<file path="config.mk">
export PLATFORM = asap7
export DESIGN_NAME = uart_tx_arbiter
export DESIGN_NICKNAME = d
export VERILOG_FILES = /design/src/rtl/uart_pkg.sv /design/src/rtl/rr_pick.sv /design/src/rtl/uart_tx_arbiter.sv
export SDC_FILE = /design/constraint.sdc
export NUM_CORES = 1
export LEC_CHECK = 0
export ABC_AREA = 1
export BUFFER_PORTS_ARGS = -buffer_cell BUFx2_ASAP7_75t_R
export CORE_MARGIN = 3
export CORE_UTILIZATION = 58
export CORNER = TC
export DETAILED_ROUTE_END_ITERATION = 10
export GPL_ROUTABILITY_DRIVEN = 0
export PLACE_DENSITY = 0.9
export SETUP_SLACK_MARGIN = 5.0
export SLEW_MARGIN = 20
export SYNTH_ARGS = -nofsm -noshare
export SYNTH_HDL_FRONTEND = slang
export SYNTH_SLANG_ARGS = --single-unit
</file>
<file path="constraint.sdc">
# times in ps, capacitances in fF
create_clock -name clk -period 523 [get_ports clk]
set_clock_uncertainty 20 [all_clocks]
set_input_delay 52.3 -clock clk [delete_from_list [all_inputs] [get_ports clk]]
set_output_delay 52.3 -clock clk [all_outputs]
set_load 0.5 [all_outputs]
</file>
<file path="src/rtl/uart_pkg.sv">
// Shared definitions for the UART transmit arbiter: FSM encoding and frame/timeout defaults.
package uart_pkg;

  typedef enum logic [1:0] {
    S_IDLE = 2'd0,
    S_TRIG = 2'd1,
    S_WAIT = 2'd2,
    S_HOLD = 2'd3
  } state_t;

  localparam int DEFAULT_TIMEOUT_CYCLES = 20000;
  localparam int FRAME_BITS             = 10;

endpackage

</file>
<file path="src/rtl/rr_pick.sv">
// Combinational round-robin priority picker: first asserted request at or after ptr, wrapping.
module rr_pick #(
  parameter int N = 4,
  parameter int W = (N > 1) ? $clog2(N) : 1
) (
  input  logic [N-1:0] req,
  input  logic [W-1:0] ptr,
  output logic [N-1:0] grant,
  output logic [W-1:0] idx,
  output logic         any
);

  always_comb begin
    logic [W-1:0] cand;
    cand  = '0;
    grant = '0;
    idx   = '0;
    any   = 1'b0;
    for (int k = 0; k < N; k++) begin
      cand = W'((int'(ptr) + k) % N);
      if (!any && req[cand]) begin
        any         = 1'b1;
        idx         = cand;
        grant[cand] = 1'b1;
      end
    end
  end

endmodule

</file>
<file path="src/rtl/uart_tx_arbiter.sv">
// Shares one 8N1 byte transmitter among N_REQ requesters with round-robin, message lock and watchdog.
module uart_tx_arbiter
  import uart_pkg::*;
#(
  parameter  int N_REQ          = 4,
  parameter  int TIMEOUT_CYCLES = DEFAULT_TIMEOUT_CYCLES,
  localparam int GW             = (N_REQ > 1) ? $clog2(N_REQ) : 1,
  localparam int TW             = $clog2(TIMEOUT_CYCLES)
) (
  input  logic               clk,
  input  logic               resetn,
  input  logic [N_REQ-1:0]   req_valid,
  input  logic [8*N_REQ-1:0] req_data,
  input  logic [N_REQ-1:0]   req_last,
  output logic [N_REQ-1:0]   req_ready,
  output logic               tx_trigger,
  output logic [7:0]         tx_data,
  input  logic               tx_ready,
  output logic               busy,
  output logic [GW-1:0]      grant_id,
  output logic               err_timeout,
  input  logic               err_clr
);

  state_t        state, state_nx;
  logic [7:0]    tx_data_nx;
  logic [GW-1:0] grant_nx;
  logic [GW-1:0] rr_ptr, rr_nx, rr_adv;
  logic          lock, lock_nx;
  logic [TW-1:0] timer, timer_nx;
  logic          err_nx;
  logic          timeout_hit;

  logic [N_REQ-1:0] pick_grant;
  logic [GW-1:0]    pick_idx;
  logic             pick_any;

  logic [7:0] req_bytes [N_REQ];

  for (genvar g = 0; g < N_REQ; g++) begin : g_bytes
    assign req_bytes[g] = req_data[8*g +: 8];
  end

  rr_pick #(.N(N_REQ), .W(GW)) u_pick (
    .req   (req_valid),
    .ptr   (rr_ptr),
    .grant (pick_grant),
    .idx   (pick_idx),
    .any   (pick_any)
  );

  // Next round-robin start is the requester after the one just served.
  assign rr_adv      = (grant_id == GW'(N_REQ - 1)) ? '0 : grant_id + 1'b1;
  assign timeout_hit = (timer == TW'(TIMEOUT_CYCLES - 1));
  assign tx_trigger  = (state == S_TRIG);
  assign busy        = (state != S_IDLE);

  always_ff @(posedge clk or negedge resetn) begin
    if (!resetn) begin
      state       <= S_IDLE;
      tx_data     <= '0;
      grant_id    <= '0;
      rr_ptr      <= '0;
      lock        <= 1'b0;
      timer       <= '0;
      err_timeout <= 1'b0;
    end else begin
      state       <= state_nx;
      tx_data     <= tx_data_nx;
      grant_id    <= grant_nx;
      rr_ptr      <= rr_nx;
      lock        <= lock_nx;
      timer       <= timer_nx;
      err_timeout <= err_nx;
    end
  end

  // A new timeout overrides err_clr in the same cycle by assigning err_nx after the clear.
  always_comb begin
    state_nx   = state;
    tx_data_nx = tx_data;
    grant_nx   = grant_id;
    rr_nx      = rr_ptr;
    lock_nx    = lock;
    timer_nx   = timer;
    err_nx     = err_clr ? 1'b0 : err_timeout;
    req_ready  = '0;
    case (state)
      S_IDLE: begin
        if (pick_any) begin
          req_ready  = pick_grant;
          tx_data_nx = req_bytes[pick_idx];
          grant_nx   = pick_idx;
          lock_nx    = ~req_last[pick_idx];
          state_nx   = S_TRIG;
        end
      end
      S_TRIG: begin
        timer_nx = '0;
        state_nx = S_WAIT;
      end
      S_WAIT: begin
        timer_nx = timer + 1'b1;
        if (tx_ready) begin
          if (lock) begin
            timer_nx = '0;
            state_nx = S_HOLD;
          end else begin
            rr_nx    = rr_adv;
            state_nx = S_IDLE;
          end
        end else if (timeout_hit) begin
          err_nx   = 1'b1;
          lock_nx  = 1'b0;
          rr_nx    = rr_adv;
          state_nx = S_IDLE;
        end
      end
      S_HOLD: begin
        timer_nx = timer + 1'b1;
        if (req_valid[grant_id]) begin
          req_ready  = N_REQ'(1) << grant_id;
          tx_data_nx = req_bytes[grant_id];
          lock_nx    = ~req_last[grant_id];
          state_nx   = S_TRIG;
        end else if (timeout_hit) begin
          err_nx   = 1'b1;
          lock_nx  = 1'b0;
          rr_nx    = rr_adv;
          state_nx = S_IDLE;
        end
      end
      default: state_nx = S_IDLE;
    endcase
  end

endmodule

</file>
# == After elaboration in Yosys (flattened, before gate mapping) ==
# Index checks and enable logic that the tools add are counted.
# totals
regBits,31
latchBits,0
ram_bits,0
mem_bits_ro,0
in_bits,44
out_inout_bits,17
mem_count,0
# op_classes
n_addsub,5
multipliers,0
div,0
n_lt_le_gt_ge,12
eq_ne,10
n_shift,1
mux,71
n_bitwise,7
reduce_logical,20
# ops
cell,n
2-to-1 mux 8 bit,6
one-hot mux 15 bit (3 select lines),1
binary-select mux 8 bit (select 2 bit),2
2-to-1 mux 15 bit,2
2-to-1 mux 2 bit,14
2-to-1 mux 4 bit,6
2-to-1 mux 1 bit,23
"< comparator 2 x 3 -> 1 bit, second input constant",6
one-hot mux 8 bit (2 select lines),1
"adder 15 x 1 -> 15 bit, second input constant",1
"equality test 15 bit, second input constant",1
binary-select mux 1 bit (select 2 bit),7
bitwise OR 4 bit,3
AND reduction 3 bit,3
demux 1 bit (select 2 bit),4
">= comparator 2 x 1 -> 1 bit, second input constant",4
"!= test 2 bit, second input constant",4
one-hot mux 2 bit (4 select lines),1
one-hot mux 4 bit (2 select lines),1
logical AND 1 bit,7
"equality test 2 bit, second input constant",3
">= comparator 3 bit, second input constant",2
inverter 2 -> 3 bit,2
nonzero test 2 bit,3
13 further kinds,19

# == Longest topological paths before layout ==
# Gate-level depths: netlist of run 1.
# logic_depth
depth_word,18
ltp_mapped,14
depth_no_buf,13

# == Modules after synthesis ==
# A second synthesis of run 1 with hierarchy kept.
# unflattened
hier_cells,406
hier_area_um2,49.732
# by_module_without_submodules
mod,n_inst,cells_each,area_each_um2
uart_tx_arbiter,1,329,40.970
rr_pick,1,77,8.763

# == Worst setup path after synthesis of run 1 ==
# Ideal clock, no wire load.
# synth_timing
kind,reg-to-output
from,register rr_ptr[0]
to,output port req_ready[3]
t_arrival_ps,327.9
required_ps,450.7
setup_slack_ps,122.8
stages_incl_launch_ff,11
path_buffers,2
cell_sequence,DFFASRHQNx1 BUFx12f NOR2x1 NOR2x1 NAND2x1 AOI21x1 NAND3x2 INVx8 BUFx12f AO221x1 AO21x1
# synth_via
elab_chain_cells,14
# synth_lines
item,line_no,source
from (decl),uart_tx_arbiter.sv:28,"logic [GW-1:0] rr_ptr, rr_nx, rr_adv;"
from (signal assigned),uart_tx_arbiter.sv:71,rr_ptr <= rr_nx;
"parallel branches: the longest is 12 deep, another holds < comparator 2 x 3 -> 1 bit",n/a,
2-to-1 mux 4 bit *,uart_tx_arbiter.sv:90,if (pick_any) begin
one-hot mux 4 bit (2 select lines) *,uart_tx_arbiter.sv:88,case (state)
to (decl),uart_tx_arbiter.sv:15,"output logic [N_REQ-1:0] req_ready,"
# Every way passes the cells marked *. The select of a mux whose other input is x is not followed.

# == Worst setup path in the final report of run 1 ==
# layout_timing
from,register state[0]
to,output port req_ready[3]
# layout_via
elab_chain_cells,2
# layout_lines
item,line_no,source
from (decl),uart_tx_arbiter.sv:25,"state_t state, state_nx;"
from (signal assigned),uart_tx_arbiter.sv:68,state <= state_nx;
equality test 2 bit or logical NOT 2 bit (tied branches),uart_tx_arbiter.sv:88,
one-hot mux 4 bit (2 select lines) *,uart_tx_arbiter.sv:88,
# Mark *: on every way between the ends. The rest lies on a longest branch, timed or not.

==> results.txt, run 1 <==
Core area - 78.38 µm²
Post-synthesis xor/xnor area fraction - 1.364%
Simple-gate share of the synthesized area - 33.66%
Yosys reg bits - 31
Reg-to-Reg Start - rr_ptr[0]
WS Path Type - flop to output port
Leak - 35.23 nW
Die area - 228.2 µm²
CP required - 451 ps
Mapped Cells - 378
Register area share after synthesis - 24.44%
Main flop type after synthesis - DFFASRHQNx1
Synthesized area per cell - 0.1272 µm²
Root buffer cell - BUFx2
Detail Route Antenna Nets - 0
Period minus WS final - 485.4 ps
Crit path max fanout - 12
Layout overhead on the synthesized area - 13.46%
Post-CTS setup buffers - 0
Worst ir drop on vdd - 4.402 mV
Die H - 15.11 µm
Final Hold Viols - 0
Cts hold-fix bufs - 0
Largest family of logic cells by synthesized area - simple AND/OR/NAND/NOR gates
P per Cell Area - 14510 mW/mm²
Grt total ovfl - 0
H-tree depth - 2
Starting Density - 61.35%
Vias in the first global route - 3533
Worst-Skew Late Latency - 52 ps
Total GRT Usage - 6.129%
Register clock-pin slew on the reported worst setup and hold paths - 32 ps
CP Capture Type - output port
Worst-Margin Slew - 135.9 ps
DR iter-0 viols - 111
Boundary pin count - 61
Vias - 3753
Final setup margin - 37.60 ps
RSZ-0062 raised after global routing - false
Syn Std Cell Area - 48.09 µm²
Fin crit share - 92.81%
CTS tree - built
Top cell type's share of synthesized area - 24.44%
Max-slew violations - 0
Post-synthesis adder-cell area fraction - 0%
First-pass GRT wire length - 1837 µm
Post-DP HPWL - 960.9 µm
PostCTS Resize Cnt - 0
Distinct cells, synth - 37
Total Power - 0.7917 mW
DRC Markers - 0
Die Width - 15.11 µm
Synth top area cells - DFFASRHQNx1 24%, NAND3x1 11%, OAI21x1 11%
Synth area leader - DFFASRHQNx1
Final setup viols - 0
YS warnings - 1
Total Routed Length - 1155 µm
Clock buffer count from CTS - 5
Placement Setup Slack - 75.90 ps
Dpl cell area - 53.74 µm²
Via density - 7.121
Ys async rst share - 100.0%
Status - finished clean
Diode count - 0
Compound-gate portion of the synthesized area - 30.62%
Clock sinks - 31
Synth cell count leaders - 45 x INVx1, 44 x OAI21x1, 41 x NOR2x1
Clock buffer depth - 2
Setup TNS - 0 ps
Fmax - 2060 MHz
Startpoint class of the critical path - flop
Final Cell Area - 54.56 µm²
Tightest Hold Check Type - primary input to asynchronous set/reset pin
Top-count cell post-synth - INVx1
Row cnt - 32
Final core occ - 69.61%
WP data arrival - 413 ps
WL per Instance - 2.192 µm
Max Cap Viol - 0
IO buf count - 60
Slew margin rel. - 57.53%
Largest net degree at the start of global routing - 32
1st-pass router iterations - 4
Total Nets Final - 506
Share of cells above drive strength 1 - 23.54%
Worst Setup SP - state[0]
==> metal layers <==
metal	up-vias	track usage (%)	wire length, µm
M1	1437	-	-
M2	1982	12.79	371
M3	291	12.27	551
M4	43	2.524	179
M5	0	2.110	53
M6	0	0	0
M7	-	0	0
==> cell type report <==
type	count	area (µm²)
well taps	64	1.866
fillers	411	23.82
tie cells	31	1.356
clock inverters	1	0.07290
repair buffers	64	4.782
multi-input cells	278	31.57
inverters	51	2.420
clock buffers	7	0.7436
flip-flops and latches	31	11.75
==> critical path: stages, from the launching register on <==
cell and delay [ps]:
DFFASRHQNx1 95, NOR2x1 25, BUFx3 37, INVx1 58, NOR2x1 63, AND2x2 37
AO21x1 23, BUFx2 19
==> metrics by stage <==
step | hold slack, ps | instances
finish | 0.04470 | 527
global route | 1.713 | 527
CTS | 0.3998 | 527
detailed placement | 42.30 | 519
global placement | 41.37 | 519
floorplan | 11.14 | 408
==> layout by cell type, fill, tap and decap left out, drive strengths merged <==
cell type  count
AND2          10
XNOR2          1
AND4           2
NOR3           1
INV           52
OAI22          6
OA211          2
AOI22          1
XOR2           3
OA21           9
NOR2          43
OR3           11
AO32           7
AOI21         20
NAND2         42
AOI221         2
AO22           9
OR4            1
AND3           7
AO21          14
BUF           71
NAND3         33
DFFASRHQN     31
TIEHI         31
AO221         10
OAI21         44
==> sequential cells by signal (all words and copies together), names as in the netlist <==
signal and count:
timer 15, tx_data 8, grant_id 2, rr_ptr 2, state 2, err_timeout 1, lock 1
==> report_power, final <==
group	leakage [nW]	switching [mW]	internal (mW)
sequential	4.93	0.0230	0.0884
combinational	29.3	0.405	0.226
clock	0.964	0.0248	0.0248
total	35.2	0.453	0.339
==> kinds of logic after synthesis <==
group           Yosys count
flops                    31
compound gates          124
simple gates            150
buf+inv                  68
xor+xnor                  4
other cells               1
==> path summary, 6_finish.rpt <==
path | endpoint | slack, ps | cells past startpoint
max | req_ready[3] | 38 | 7
min | timer[5] | 0.04 | 1
max reg2reg | tx_data[4] | 71 | 11
min reg2reg | timer[4] | 41 | 1
max in group asynchronous | timer[11] | 452 | 1
min in group clk | err_timeout | 2 | 3
Power figures use the tool's default switching activity.
==> inputs of run 2 (changes only) <==
--- a/config.mk
+++ b/config.mk
@@ -12,6 +12,7 @@
 export CORNER = TC
 export DETAILED_ROUTE_END_ITERATION = 10
 export GPL_ROUTABILITY_DRIVEN = 0
+export GPL_TIMING_DRIVEN = 0
 export PLACE_DENSITY = 0.9
 export SETUP_SLACK_MARGIN = 5.0
 export SLEW_MARGIN = 20
==> results.txt, run 2 (synthesized netlist as in run 1, its figures left out) <==
Die Width - 15.11 µm
Boundary pin count - 61
Row cnt - 32
Hold slack - -0.7810 ps
Die H - 15.11 µm
Grt total ovfl - 0
DRC Markers - 0
Leak - 38.99 nW
Slew margin rel. - 55.94%
Worst Path Buf+Inv - 4
Area of the multi-input gates - 31.57 µm²
Total GRT Usage - 6.005%
DR iter-0 viols - 90
Detail Route Antenna Nets - 0
RSZ-0062 raised after global routing - false
Fmax - 2077 MHz
Core area - 78.38 µm²
P per Cell Area - 14800 mW/mm²
Crit-path cells - BUFx12f -> XNOR2x1 -> OAI21x1 -> AOI21x1 -> NAND3x2 -> INVx8 -> BUFx12f -> AO221x1 -> AO21x1 -> BUFx2
Starting Density - 61.35%
Diode count - 0
Critical-path top delay cell - DFFASRHQNx1
H-tree depth - 2
WL M3 - 534 µm
Violated checks - hold timing
WL per Instance - 2.120 µm
Share of cells above drive strength 1 - 25.94%
Startpoint class of the critical path - flop
Tightest Hold Check Type - primary input to asynchronous set/reset pin
Crit-path max cell delay - 81 ps
Final setup viols - 0
1st-pass router iterations - 4
Biggest regs - timer (15), tx_data (8)
Top cell family by delay on the critical path - compound AO/OA/AOI/OAI gates
Die area - 228.2 µm²
M4 wire len - 161 µm
Switching Share - 54.97%
Clock buffer count from CTS - 5
Combinational Power Share - 81.9%
Final Hold Viols - 3
CP Capture Type - output port
Most frequent CP cell - BUFx12f
Root buffer cell - BUFx2
CTS tree - built
Worst ir drop on vdd - 4.730 mV
Final-layout fill cell count - 402
Register clock-pin slew on the reported worst setup and hold paths - 29 ps
Crit path max fanout - 10
Period minus WS final - 481.5 ps
Commonest non-fill, non-tap cell in the layout - BUFx2
Most frequent cells in the layout - 73 x BUFx2, 45 x INVx1, 44 x OAI21x1, 41 x NOR2x1, 38 x NAND2x1
Power Internal - 0.3775 mW
Setup TNS - 0 ps
WL M2 - 368 µm
Clock buffer depth - 2
CP required - 451 ps
WS Path Type - flop to output port
Number of flip-flops in the largest register - 15
IO buf count - 60
Post-DP HPWL - 944.5 µm
Status - finished, violations left
WP data arrival - 409 ps
Worst-Margin Slew - 141.0 ps
Reg-to-Reg Start - rr_ptr[0]
Clock sinks - 31
Largest net degree at the start of global routing - 32
Max Cap Viol - 0
Clock power frac - 5.6%
Sw power - 0.4609 mW
Max-slew violations - 0
Vias - 3874
Seq pwr share - 12.5%
Worst Setup SP - rr_ptr[0]
First-pass GRT wire length - 1813 µm
Layout overhead on the synthesized area - 17.80%
Total Routed Length - 1149 µm
Fin crit share - 92.07%
Vias in the first global route - 3595
Register area - 11.75 µm²
Cts hold-fix bufs - 0
Reg with most FFs - timer
Total Nets Final - 522
Via density - 7.148
Worst-Skew Late Latency - 50 ps
-- run 2: cell count changes in the layout (fill, tap and decap cells not counted) --
cell	before	now
BUFx6f	1	3
INVx3	2	1
BUFx4f	0	1
BUFx12f	0	4
BUFx5	0	1
BUFx2	65	73
-- run 2: per-layer routing --
metal / vias up / share of wire [%] / track usage, %
M1: 1468 / - / -
M2: 2103 / 32 / 12.72
M3: 263 / 46 / 11.13
M4: 40 / 14 / 2.541
M5: 0 / 7.4 / 2.982
M6: 0 / 0 / 0
M7: - / 0 / 0
-- run 2: stage by stage --
step	instance area, µm²	worst slack (ps)	total power, mW	util, %	instances
3_5_place_dp	55.64	81.75	0.7893	70.98	532
2_1_floorplan	49.40	122.8	0.6937	-	408
4_1_cts	56.38	20.49	0.8361	71.93	539
5_1_grt	56.64	23.13	0.8743	72.27	542
3_3_place_gp	55.64	80.54	0.7782	70.98	532
6_report	56.64	41.48	0.8385	72.27	542
-- run 2: cell type report --
| type | count | share of cell area, % |
|---|---|---|
| Buffer | 17 | 4.067 |
| Clock buffer | 7 | 1.313 |
| Inverter | 51 | 4.273 |
| Multi-Input combinational cell | 278 | 55.73 |
| Sequential cell | 31 | 20.75 |
| Tap cell | 64 | 3.295 |
| Tie cell | 31 | 2.394 |
| Timing Repair Buffer | 63 | 8.185 |
-- run 2: worst paths after layout --
check	cells past startpoint	slack [ps]	end
worst max-delay path	10	41	req_ready[3]
worst min-delay path	1	-0.8	tx_data[4]
worst max register to register	12	107	tx_data[0]
worst min register to register	1	42	timer[11]
max in group asynchronous	1	449	tx_data[7]
min in group clk	3	1	err_timeout
-- run 2: repair_timing --
item | in CTS | in global routing
resized for setup | 0 | 0
setup endpoints to repair | 0 | 1
setup buffers | 0 | 3
endpoints found under the hold margin | 0 | 0
-- run 2: power by group through the flow --
stage	clock [mW]	sequential, mW	combinational, mW
after global routing	0.0491	0.106	0.719
final	0.0468	0.105	0.687
after detailed placement	0	0.107	0.683
after floorplan	0	0.105	0.589
after CTS	0.0472	0.105	0.684
after global placement	0	0.106	0.672
==> inputs of run 3 (changes only) <==
--- a/config.mk
+++ b/config.mk
@@ -10,10 +10,12 @@
 export CORE_MARGIN = 3
 export CORE_UTILIZATION = 58
 export CORNER = TC
+export CTS_CLUSTER_SIZE = 8
 export DETAILED_ROUTE_END_ITERATION = 10
 export GPL_ROUTABILITY_DRIVEN = 0
 export GPL_TIMING_DRIVEN = 0
 export PLACE_DENSITY = 0.9
+export REMOVE_ABC_BUFFERS = 1
 export SETUP_SLACK_MARGIN = 5.0
 export SLEW_MARGIN = 20
 export SYNTH_ARGS = -nofsm -noshare
==> results.txt, run 3 (synthesized netlist as in run 1, its figures left out) <==
CP required - 451 ps
Clock buffer count from CTS - 5
WS Path Type - flop to output port
Final core occ - 69.81%
Commonest non-fill, non-tap cell in the layout - BUFx2
Area of the multi-input gates - 31.57 µm²
Register clock-pin slew on the reported worst setup and hold paths - 30 ps
H-tree depth - 2
Root buffer cell - BUFx2
Worst Setup SP - rr_ptr[0]
Placement Setup Slack - -65.50 ps
Period minus WS final - 500.4 ps
Grt total ovfl - 0
Row cnt - 32
Die area - 228.2 µm²
First-pass GRT wire length - 1794 µm
1st-pass router iterations - 4
R2r worst-path depth - 13
Layout overhead on the synthesized area - 13.80%
Most frequent cells in the layout - 67 x BUFx2, 44 x INVx1, 44 x OAI21x1, 41 x NOR2x1, 38 x NAND2x1
Final-layout fill cell count - 416
Crit-path cells - BUFx3 -> BUFx3 -> BUFx6f -> AND2x2 -> OAI21x1 -> NAND2x1 -> NOR2x1 -> NAND2x1 -> OR3x1 -> AND3x1 -> NOR2x1 -> AO21x1 -> BUFx2
Final setup viols - 0
Tightest Hold Check Type - primary input to asynchronous set/reset pin
R2r setup slk - 36 ps
Post-DP HPWL - 892.2 µm
Worst ir drop on vdd - 5.199 mV
CP Capture Type - output port
Starting Density - 61.35%
Worst-Margin Slew - 178.7 ps
Vias - 3785
Critical-path top delay cell - DFFASRHQNx1
Reg-to-Reg End - tx_data[7]
IO buf count - 60
Top cell family by delay on the critical path - simple AND/OR/NAND/NOR gates
DRC Markers - 0
Crit-path max cell delay - 69 ps
Total GRT Usage - 5.981%
WL per Instance - 2.159 µm
Boundary pin count - 61
Core area - 78.38 µm²
Status - finished clean
Fin crit share - 95.68%
Grt M4 use - 2.301%
Reg-to-Reg Start - rr_ptr[0]
Fmax - 1998 MHz
Diode count - 0
Total Power - 0.7938 mW
WP data arrival - 428 ps
DR iter-0 viols - 80
Share of cells above drive strength 1 - 24.09%
CTS tree - built
Biggest regs - timer (15), tx_data (8)
P per Cell Area - 14510 mW/mm²
Hold slack - 11.08 ps
Number of flip-flops in the largest register - 15
M3 Track Usage GR - 12.50%
Via density - 7.155
Clock sinks - 31
Vias in the first global route - 3659
Final setup margin - 22.57 ps
M2 usage - 11.47%
Register area - 11.75 µm²
Clock buffer depth - 2
Total Routed Length - 1142 µm
Die Width - 15.11 µm
Reg with most FFs - timer
Slew margin rel. - 44.15%
Largest net degree at the start of global routing - 32
Stages on the worst setup path - 13
Detail Route Antenna Nets - 0
Max-slew violations - 0
Crit path max fanout - 10
Worst Path Buf+Inv - 4
Die H - 15.11 µm
Leak - 35.38 nW
Startpoint class of the critical path - flop
RSZ-0062 raised after global routing - false
Total Nets Final - 508
Worst-Skew Late Latency - 52 ps
Busiest grt layer - M3
Max Cap Viol - 0
Final Hold Viols - 0
run 3: cell count changes in the layout (fill, tap and decap cells not counted), sizes merged:
cell	before	now
BUF	87	73
INV	51	52
run 3: through the flow:
step                      TNS (ps)  instance area, µm²  std cells
after global placement      -272.1               53.33        515
final                            0               54.72        529
after CTS                        0               54.65        528
after detailed placement    -348.5               53.33        515
after global routing             0               54.72        529
after floorplan                  0               47.09        391
run 3: how the worst max path moves through the flow:
stage / to / slack [ps]
final: req_ready[1] / 23
after global routing: req_ready[1] / 6
after CTS: req_ready[1] / 25
after detailed placement: req_ready[3] / -65
after global placement: req_ready[3] / -60
after floorplan: req_ready[3] / 4
run 3: timing repair:
action,4_1_cts,5_1_grt
hold buffers,1,1
setup buffers,4,0
hold endpoints to repair,1,2
gates resized for setup,1,0
setup endpoints to repair,13,0
run 3: final cells by class:
class	count	share of cell area [%]
Clock inverter	1	0.1332
Multi-Input combinational cell	278	57.69
Sequential cell	31	21.48
Tap cell	64	3.411
Timing Repair Buffer	66	9.006
Clock buffer	7	1.359
Tie cell	31	2.478
Inverter	51	4.450
run 3: where the power goes:
part,internal (mW),switching [mW],leakage (nW)
logic,0.227,0.406,29.5
registers,0.0884,0.0220,4.93
clock network,0.0249,0.0253,0.964
total,0.340,0.453,35.4
run 3: layer usage:
layer	part of all wire (%)	up-vias	wire [µm]
M7	0	-	0
M6	0	0	0
M5	6.3	0	72
M4	12	43	141
M3	50	264	573
M2	31	2038	355
M1	-	1440	-
